$ cat config.mk
export PLATFORM = ihp-sg13g2
export DESIGN_NAME = varint_stream_decoder
export DESIGN_NICKNAME = d
export VERILOG_FILES = /design/src/rtl/varint_pkg.sv /design/src/rtl/varint_stream_decoder.sv
export SDC_FILE = /design/constraint.sdc
export NUM_CORES = 1
export LEC_CHECK = 0
export ABC_AREA = 1
export BUFFER_PORTS_ARGS = -buffer_cell sg13g2_buf_2
export CAP_MARGIN = 20
export CELL_PAD_IN_SITES_DETAIL_PLACEMENT = 2
export CELL_PAD_IN_SITES_GLOBAL_PLACEMENT = 2
export CORE_ASPECT_RATIO = 0.8
export CORE_MARGIN = 30
export CORE_UTILIZATION = 25
export CTS_CLUSTER_SIZE = 7
export DETAILED_ROUTE_END_ITERATION = 10
export PLACE_DENSITY = 0.64
export SYNTH_ARGS = -nofsm -noshare
export SYNTH_HDL_FRONTEND = slang
export SYNTH_SLANG_ARGS = --single-unit
$ cat constraint.sdc
create_clock -name clk -period 1.28 [get_ports clk]
set_input_delay 0.256 -clock clk [delete_from_list [all_inputs] [get_ports clk]]
set_output_delay 0.256 -clock clk [all_outputs]
set_load 0.005 [all_outputs]
$ cat src/rtl/varint_pkg.sv
`default_nettype none
// ============================================================================
// Module      : varint_pkg
// Description : Shared definitions for the varint encoder/decoder pair:
//               default decoded width, encoded-length helper and the
//               decoder state type with its encodings.
// Revision    : 1.0 - initial release
// ============================================================================
package varint_pkg;

  // Default width of a decoded value in bits.
  localparam int VARINT_DECODE_SIZE = 64;

  // Number of 7-bit groups needed to carry a value of the given width.
  function automatic int varint_max_bytes(input int decode_size);
    return (decode_size - 1) / 7 + 1;
  endfunction

  // Number of meaningful payload bits carried by the final group.
  function automatic int varint_last_bits(input int decode_size);
    return decode_size - 7 * (varint_max_bytes(decode_size) - 1);
  endfunction

  // Decoder state type and encodings.
  typedef logic [1:0] varint_state_t;

  localparam logic [1:0] ST_IDLE  = 2'd0; // waiting for the first byte
  localparam logic [1:0] ST_ACCUM = 2'd1; // gathering continuation bytes
  localparam logic [1:0] ST_HOLD  = 2'd2; // result presented, waiting on consumer
  localparam logic [1:0] ST_DRAIN = 2'd3; // overlong encoding, discarding tail

endpackage : varint_pkg
`default_nettype wire

$ cat src/rtl/varint_stream_decoder.sv
`default_nettype none
// ============================================================================
// Module      : varint_stream_decoder
// Description : Streaming LEB128-style varint decoder. Accepts one encoded
//               byte per cycle over a valid/ready handshake, accumulates the
//               7-bit payload groups little-endian and presents the decoded
//               value, its encoded length and an error flag over a second
//               valid/ready handshake, one cycle after the terminating byte.
// Ports       : clk        - clock, all state updates on rising edge
//               rst_n      - synchronous active-low reset
//               in_valid   - in_byte carries an encoded byte
//               in_ready   - decoder accepts in_byte this cycle
//               in_byte    - [7] continuation flag, [6:0] payload
//               out_valid  - a decode result is present
//               out_ready  - consumer takes the result
//               out_value  - decoded value (DECODE_SIZE bits)
//               out_size   - encoded length in bytes (1..MAX_BYTES)
//               out_error  - overlong or overflowing encoding
// Revision    : 1.0 - initial release
// ============================================================================
module varint_stream_decoder
  import varint_pkg::*;
#(
  parameter int DECODE_SIZE = VARINT_DECODE_SIZE
) (
  input  logic                   clk,
  input  logic                   rst_n,
  input  logic                   in_valid,
  output logic                   in_ready,
  input  logic [7:0]             in_byte,
  output logic                   out_valid,
  input  logic                   out_ready,
  output logic [DECODE_SIZE-1:0] out_value,
  output logic [3:0]             out_size,
  output logic                   out_error
);

  localparam int MAX_BYTES = (DECODE_SIZE - 1) / 7 + 1;
  localparam int LAST_BITS = varint_last_bits(DECODE_SIZE);

  localparam logic [3:0] LAST_IDX = 4'(MAX_BYTES - 1);
  localparam logic [3:0] MAX_SIZE = 4'(MAX_BYTES);

  // out_size is only 4 bits wide, so longer encodings cannot be reported.
  if (MAX_BYTES > 15) begin : g_bad_max_bytes
    $error("varint_stream_decoder: MAX_BYTES exceeds 15, DECODE_SIZE too large");
  end

  varint_state_t          state;
  logic [DECODE_SIZE-1:0] acc;
  logic [3:0]             count;

  logic                   accept;
  logic                   cont;
  logic [6:0]             payload;
  logic                   at_last;
  logic [7:0]             shamt;
  logic [DECODE_SIZE-1:0] shifted;
  logic [DECODE_SIZE-1:0] merged;
  logic [7:0]             spill;
  logic                   overflow;

  assign in_ready  = rst_n && (state != ST_HOLD);
  assign out_valid = (state == ST_HOLD);

  assign accept  = in_valid && in_ready;
  assign cont    = in_byte[7];
  assign payload = in_byte[6:0];
  assign at_last = (count == LAST_IDX);

  // Group k lands at bits [7k+6:7k]; anything shifted past the top of the
  // value falls off the end of the vector and is discarded.
  assign shamt   = 8'(count) * 8'd7;
  assign shifted = DECODE_SIZE'(payload) << shamt;
  assign merged  = acc | shifted;

  // Payload bits of the final group that sit at or above DECODE_SIZE.
  // With LAST_BITS == 7 the whole group fits and spill is always zero.
  assign spill    = {1'b0, payload} >> LAST_BITS;
  assign overflow = at_last && (spill != 8'd0);

  always_ff @(posedge clk) begin
    if (!rst_n) begin
      state     <= ST_IDLE;
      acc       <= '0;
      count     <= 4'd0;
      out_value <= '0;
      out_size  <= 4'd0;
      out_error <= 1'b0;
    end else begin
      case (state)
        ST_IDLE, ST_ACCUM: begin
          if (accept) begin
            acc <= merged;
            if (at_last && cont) begin
              // Overlong: freeze the error result now and swallow the rest
              // of the encoding so the stream resynchronises afterwards.
              out_value <= merged;
              out_size  <= MAX_SIZE;
              out_error <= 1'b1;
              state     <= ST_DRAIN;
            end else if (cont) begin
              count <= count + 4'd1;
              state <= ST_ACCUM;
            end else begin
              out_value <= merged;
              out_size  <= count + 4'd1;
              out_error <= overflow;
              state     <= ST_HOLD;
            end
          end
        end

        ST_DRAIN: begin
          if (accept && !cont) begin
            state <= ST_HOLD;
          end
        end

        ST_HOLD: begin
          if (out_ready) begin
            acc   <= '0;
            count <= 4'd0;
            state <= ST_IDLE;
          end
        end

        default: begin
          state <= ST_IDLE;
        end
      endcase
    end
  end

endmodule : varint_stream_decoder
`default_nettype wire

======== Yosys cells after proc, flatten, opt, wreduce, memory -nomap -nowiden ========
Index checks and enable logic that the tools add are counted.
operators by class
  shifts and indexed selects .............. 1
  equal/unequal tests ..................... 11
  reduce and logical (&&, ||, !) cells .... 14
  $add $sub $neg .......................... 1
  multiplexer cells ....................... 20
  multipliers ............................. 1
  bitwise operators ....................... 1
operators by type and width
  kind                                                                      number
  64-bit 2-to-1 mux                                                         4
  64-bit one-hot mux with 2 select lines                                    1
  64-bit bitwise OR                                                         1
  7-bit by 7-bit left shift with 64-bit output                              1
  4-bit 2-to-1 mux                                                          6
  2-bit 2-to-1 mux                                                          5
  2-bit inequality test (second input constant)                             5
  3-bit AND reduction                                                       3
  4-bit one-hot mux with 2 select lines                                     1
  8-bit nonzero test                                                        1
  4-bit by 3-bit multiplier with 7-bit output (second input constant)       1
  2-bit one-hot mux with 3 select lines                                     1
  1-bit logical AND                                                         5
  5-bit AND reduction                                                       1
  4-bit by 1-bit adder with 4-bit output (second input constant)            1
  2-bit == test (second input constant)                                     2
  4-bit == test (second input constant)                                     1
  2-bit by 1-bit inequality test with 1-bit output (second input constant)  2
  2-bit by 1-bit == test with 1-bit output (second input constant)          1
  2-bit zero test                                                           1
  1-bit 2-to-1 mux                                                          2
  2-bit nonzero test                                                        1
  2-bit OR reduction                                                        1
  1-bit zero test                                                           1
word-level totals
  input bits .............................. 12
  register bits ........................... 139
  logic and storage cells ................. 55
  output and inout bits ................... 71

======== Longest topological paths before layout ========
Gate-level depths: netlist (run 1).
  word-level depth ........................ 6
  depth in mapped cells ................... 11

======== Worst setup path after synthesis (run 1) ========
No wires, ideal clock.
  kind .................................... input to output
  from .................................... in rst_n
  to ...................................... out in_ready
  arrival ................................. 0.850 ns
  path buffers ............................ 3
  path slack .............................. 0.174 ns
  cell stages on the path ................. 5
  cell sequence ........................... buf_1 -> inv_1 -> buf_1 -> buf_1 -> nor2_1
on the way
  word-level cells in the longest chain between the ends .. 1
RTL lines
  element            line                         RTL
  from (decl)        varint_stream_decoder.sv:27  input logic rst_n,
  1-bit logical AND  varint_stream_decoder.sv:63  assign in_ready = rst_n && (state != ST_HOLD);
  to (decl)          varint_stream_decoder.sv:29  output logic in_ready,
Every way passes these cells.

======== Worst setup path after layout (run 1) ========
  from .................................... reg state[0]
  to ...................................... reg out_value[45]
on the way
  word-level cells in the longest chain between the ends .. 4
  elaborated cells on any way between the ends .. 7
  those cells by class .................... eq/ne (2); reduce/logical (5)
RTL lines
  element                          line                          RTL
  from (decl)                      varint_stream_decoder.sv:49   varint_state_t state;
  from (signal assigned)           varint_stream_decoder.sv:84   state <= ST_IDLE;
  from (signal assigned)           varint_stream_decoder.sv:101  state <= ST_DRAIN;
  from (signal assigned)           varint_stream_decoder.sv:104  state <= ST_ACCUM;
  2-bit inequality test            varint_stream_decoder.sv:63
  1-bit logical AND                varint_stream_decoder.sv:63
  1-bit logical AND                varint_stream_decoder.sv:66   assign accept = in_valid && in_ready;
  3-bit AND reduction (no line) *  -
  to (signal assigned)             varint_stream_decoder.sv:98   out_value <= merged;
  to (signal assigned)             varint_stream_decoder.sv:106  out_value <= merged;
  to (decl)                        varint_stream_decoder.sv:33   output logic [DECODE_SIZE-1:0] out_value,
Every way passes the cells marked *; elsewhere a longest branch is shown, timed or not.
A chain may end at the register's enable or synchronous reset.

==> results of run 1 <==
-- critical path, delay by kind of cell, from the launching register on --
family	cells	cell delay (ns)
simple gates	5	0.46
buf+inv	4	0.36
flops	1	0.17
compound gates	1	0.08
-- stage by stage --
stage	TNS, ns	cell area [um2]	std cells	setup WS [ns]	hold slack (ns)
floorplan	0	13000	898	0.174	0.282
global placement	-0.0401	14300	1021	-0.0133	0.289
detailed placement	-0.248	14300	1021	-0.0260	0.293
CTS	0	15800	1081	0.0239	0.192
global route	-0.0442	16000	1083	-0.0171	0.199
finish	0	16000	1083	0.0908	0.210
-- path summary, 6_finish.rpt --
check	from	to	slack (ns)	cells after the start
worst min-delay path	in_byte[1]	acc[50]	0.21	3
worst max-delay path	state[0]	out_value[45]	0.09	10
worst max register to register	state[0]	out_value[45]	0.09	10
worst min register to register	out_value[52]	out_value[52]	0.30	2
-- kinds of logic after synthesis --
family | count (synthesis)
compound gates | 181
xor+xnor | 1
buf+inv | 106
flops | 139
other cells | 1
simple gates | 332
-- registers in the layout, summed over array words and instances, names as in the netlist --
register,cells
out_error,1
out_size,4
state,2
acc,64
count,4
out_value,64
-- where the power goes --
part	total (mW)	internal (mW)	switching, mW
Sequential	5.99	5.97	0.0204
Combinational	0.643	0.228	0.415
Clock	5.39	3.73	1.66
-- layer usage --
| layer | share of wire [%] | up-vias | global-route usage, % |
|---|---|---|---|
| Metal1 | - | 3109 | - |
| Metal2 | 53 | 2556 | 12.5 |
| Metal3 | 47 | 8 | 9.07 |
| Metal4 | 0.17 | 0 | 0 |
| Metal5 | 0 | - | 0 |
-- Yosys cell counts (8+ instances only) --
library cell,count
nand3_1,9
buf_2,18
nand2b_1,21
nor2_1,150
nor3_1,53
buf_1,31
a21oi_2,20
o21ai_1,14
nand2_1,83
a21oi_1,144
inv_1,45
nor2_2,8
dfrbpq_1,139
-- timing repair --
item / 4_1_cts / 5_1_grt
gates resized for setup: 0 / 31
setup buffers: 0 / 2
hold endpoints to repair: 0 / 0
endpoints found under the setup margin: 0 / 98
-- area by class of cell --
class	instances	area share, %
sequential	139	42.6
multi-input combinational	514	27.8
timing repair buffer	185	11.9
clock buffer	49	9.41
tie	139	6.31
inverter	46	1.61
clock inverter	11	0.375
==> out/qor.txt, run 1 <==
Pre-antenna DRT Iters = 4
Pleak = 2010 nW
Synth area leaders = dfrbpq_1 57%, a21oi_1 11%, nor2_1 9.0%
Antenna Violating Nets Remaining = 0
Multi-input logic area = 4440 um2
First-pass GRT wire length = 47,000 um
Max-fanout violation count = 1
Post-Syn Area = 12,000 um2
Max Buffers Root-to-Sink = 3
Drt drc = 0
Top FF cell, synth = dfrbpq_1
Commonest non-fill, non-tap cell in the layout = a21oi_1
Endpoints failing setup = 0
Crit. End Element = flop
Worst-Margin Slew = 0.209 ns
Final net count = 1,086
Count of state elements after synthesis = 139
Critical path arrival = 1.44 ns
Clock skew = 0.00897 ns
CTS Root Buffer Type = buf_8
Final Hold Viols = 0
Mux share of post-synthesis cell area = 0%
Die area = 78,300 um2
Power density over the cells = 752 nW/um2
# rows = 51
Slowest-stage cell, CP = dfrbpq_1
Syn Area/Cell = 15.8 um2
GRT overflow = 0
Initial antenna violation count = 0
Fin util = 33.9%
Starting Density = 25.5%
Vias per inst = 5.24
Commonest non-fill, non-tap cells in the layout = 142 x a21oi_1, 141 x nor2_1, 139 x dfrbpq_1, 139 x tiehi, 107 x buf_2
Post-layout min period = 1.19 ns
Total power = 12.0 mW
First DRT Iteration DRCs = 166
Final WL = 30,800 um
ANT cells = 0
Hpwl dp = 23,800 um
Failing checks = max-fanout violations
Chip Height = 256 um
HP Class = input pin to flop
Pin count of the biggest net entering global routing = 17
FF+latch area = 6810 um2
Gr usage total = 5.30%
Peak VDD IR = 13,100 uV
Area added between synthesis and finish = 32.8%
Worst-Skew Late Latency = 0.38 ns
Tcrit/Tclk final = 92.9%
# Taps = 0
Number of I/O port buffers = 82
CP max FO = 8
CP Cell Sequence = inv_1, nand2_2, nand3_1, nor2_2, nand2_2, buf_8, buf_8, buf_2, a21oi_2, nor2_2
Vias = 5,673
Dominant cell type by area after synthesis = dfrbpq_1
CTS tree = built
# fillers = 3,287
CTS clk-pin slew, worst paths = 0.03 ns
Die width = 305 um
WL Metal4 = 53 um
Combinational family with the most area after synthesis = simple AND/OR/NAND/NOR gates
Post-synth top area share = 56.6%
CTS Hold Bufs = 0
Number of distinct library cells after synthesis = 24
Syn. warnings = 1
Final max-slew violation count = 0
Post-route Metal2 wirelength = 16,300 um
XOR/XNOR Fraction of Synth Area = 0.121%
Vias in the first global route = 6,459
Setup Crit Path Kind = flop to flop
Post-Syn Instances = 760
Post-synthesis compound-gate area fraction = 14.6%
CP Launch Type = flop
Wire length on Metal3 = 14,500 um
# IOs = 83
Gpl congestion = 0.500
Max-cap violations = 0
H-tree depth = 5
RSZ-0062 raised after global routing = true
Routed WL per cell = 28.5 um
Status = finished, violations left
Fmax = 841 MHz
TritonCTS Buffers = 49
Max incr delay on CP = 0.17 ns
Core Footprint = 47,200 um2
Max_slew headroom = 91.7%
Layout cell share with drive strength beyond 1 = 21.1%
Register area share after synthesis = 56.6%
Clock sinks = 139
Simple-gate portion of the synthesized area = 21.7%
Critical Path RT = 1.53 ns
(Power assumes the default switching activity.)
==> run 2, diff against run 1 <==
==> constraint.sdc (replaced) <==
create_clock -name clk -period 1.28 [get_ports clk]
set_input_delay 0.128 -clock clk [delete_from_list [all_inputs] [get_ports clk]]
set_output_delay 0.128 -clock clk [all_outputs]
set_load 0.005 [all_outputs]
==> run 2 against run 1 <==
Against the previous run:
- the run still ends with max-fanout violations unresolved
- maximum frequency decreased by 1.8%
- clock skew decreased by 0.0012 ns
- core utilization increased by 0.21 points
- cell count decreased by 0.55%
- via count increased by 0.71%
- sequential power about the same
- clock power about the same
- final area increased by 0.61%
- critical path type unchanged
- largest power group unchanged
==> out/qor.txt, run 2 (synthesis gave the netlist of run 1 again) <==
First DRT Iteration DRCs = 185 (+11%)
CP Launch Type = flop
RSZ-0062 raised after global routing = true
Max_slew headroom = 88.6% (-3.0 points)
Critical path arrival = 1.44 ns (about the same)
Vias = 5,713 (+0.71%)
Final Non-Filler Cells = 1,077 (-0.55%)
Gpl congestion = 0.499 (-0.22%)
Total power = 12.0 mW (-0.12%)
Initial antenna violation count = 0 (unchanged)
Endpoints failing setup = 0 (unchanged)
# fillers = 3,301 (+0.43%)
Crit. End Element = flop
Layout cell share with drive strength beyond 1 = 24.0% (+2.9 points)
Power density over the cells = 747 nW/um2 (-0.72%)
Status = finished, violations left
Max Buffers Root-to-Sink = 3 (unchanged)
Gr usage total = 5.32% (+0.017 points)
Final Hold Slack = 0.0719 ns (-0.138 ns)
ANT cells = 0 (unchanged)
Vias per inst = 5.30 (+1.3%)
Max-fanout violation count = 1 (unchanged)
Critical Path RT = 1.51 ns (-0.02 ns)
Core Footprint = 47,200 um2 (unchanged)
Design Area, Final = 16,100 um2 (+0.61%)
H-tree depth = 5 (unchanged)
CTS tree = built
Final Hold Viols = 0 (unchanged)
Pin count of the biggest net entering global routing = 17 (unchanged)
Starting Density = 25.5% (unchanged)
Setup WS pre-CTS = -0.00661 ns (+0.0194 ns)
Clock sinks = 139 (unchanged)
Antenna Violating Nets Remaining = 0 (unchanged)
GRT overflow = 0 (unchanged)
Worst-Skew Late Latency = 0.38 ns (about the same)
Die area = 78,300 um2 (unchanged)
Routed WL per cell = 28.9 um (+1.4%)
Cells after DPL = 1,013 (-0.78%)
Pleak = 2000 nW (-0.51%)
# Taps = 0 (unchanged)
Area added between synthesis and finish = 33.6%
Worst-Margin Slew = 0.285 ns (+0.0755 ns)
Setup TNS = 0 ns (unchanged)
Final Worst Setup Slack = 0.0693 ns (-0.0215 ns)
Commonest non-fill, non-tap cells in the layout = 139 x dfrbpq_1, 139 x tiehi, 134 x a21oi_1, 133 x nor2_1, 112 x buf_2
Tcrit/Tclk final = 94.6% (+1.7 points)
Failing checks = max-fanout violations
Die width = 305 um (unchanged)
Chip Height = 256 um (unchanged)
HP Class = input pin to flop
TritonCTS Buffers = 49 (unchanged)
Pre-antenna DRT Iters = 4 (unchanged)
Hpwl dp = 24,300 um (+2.0%)
CP max FO = 6 (-2)
Final WL = 31,100 um (+0.88%)
First-pass GRT wire length = 47,200 um (+0.42%)
# IOs = 83 (unchanged)
Number of I/O port buffers = 82 (unchanged)
Placed cell areas = 14,100 um2 (-1.0%)
Final max-slew violation count = 0 (unchanged)
Vias in the first global route = 6,483 (+0.37%)
Drt drc = 0 (unchanged)
Clock skew = 0.00781 ns (-0.00116 ns)
Fin util = 34.1% (+0.21 points)
Fmax = 826 MHz (-1.8%)
Final net count = 1,080 (-0.55%)
CTS clk-pin slew, worst paths = 0.03 ns (about the same)
Setup Crit Path Kind = flop to flop
Top Registers = acc (64), out_value (64)
Max-cap violations = 0 (unchanged)
Post-layout min period = 1.21 ns (+0.0215 ns)
# rows = 51 (unchanged)
CTS Root Buffer Type = buf_8
Peak VDD IR = 10,800 uV (-17%)
-- run 2: changes by cell type in the layout (fill, tap and decap cells not counted), moves of 2 or more --
cell | before | now
buf_4 | 8 | 10
inv_2 | 1 | 3
nor2_2 | 17 | 25
nor2_1 | 141 | 133
buf_1 | 51 | 37
a21oi_1 | 142 | 134
nor3_2 | 1 | 4
inv_1 | 55 | 53
nor3_1 | 52 | 49
a21oi_2 | 22 | 30
buf_2 | 107 | 112
-- run 2: path summary, 6_finish.rpt --
| path | cells past startpoint | startpoint | to | slack [ns] |
|---|---|---|---|---|
| setup reg to reg | 10 | state[0] | out_value[62] | 0.07 |
| hold / removal | 3 | rst_n | out_value[1] | 0.07 |
| setup / recovery | 10 | state[0] | out_value[62] | 0.07 |
| hold reg to reg | 2 | out_value[21] | out_value[21] | 0.30 |
-- run 2: repair_timing --
action,in CTS,in global routing
gates resized for setup,1,74
hold buffers,0,0
setup buffers,0,4
setup endpoints to repair,1,101
pin swaps,0,5
-- run 2: cell type report --
type	count	area (um2)	area share, %
Timing Repair Buffer	179	1900	11.8
Sequential cell	139	6810	42.3
Inverter	46	261	1.62
Tie cell	139	1010	6.27
Multi-Input combinational cell	514	4540	28.2
Clock inverter	11	59.9	0.372
Clock buffer	49	1500	9.35
-- run 2: layer usage --
metal,GRT usage [%],part of all wire (%),routed length (um),up-vias
Metal3,9.26,48,14900,21
Metal4,0,0.81,252,0
Metal2,12.3,51,15900,2614
Metal1,-,-,-,3078
Metal5,0,0,0,-
-- run 2: critical path, stage by stage, from the launching register on --
cell and delay, ns:
dfrbpq_1 0.18, inv_2 0.04, nand2_2 0.04, nand3_1 0.14, nor2_2 0.11, nand2_2 0.15
buf_2 0.13, inv_4 0.07, buf_8 0.09, nor2_1 0.03, nor3_1 0.10
-- run 2: power by group --
part / internal [mW] / total (mW) / switching, mW
sequential: 5.97 / 5.99 / 0.0226
combinational: 0.232 / 0.652 / 0.420
clock: 3.73 / 5.37 / 1.64
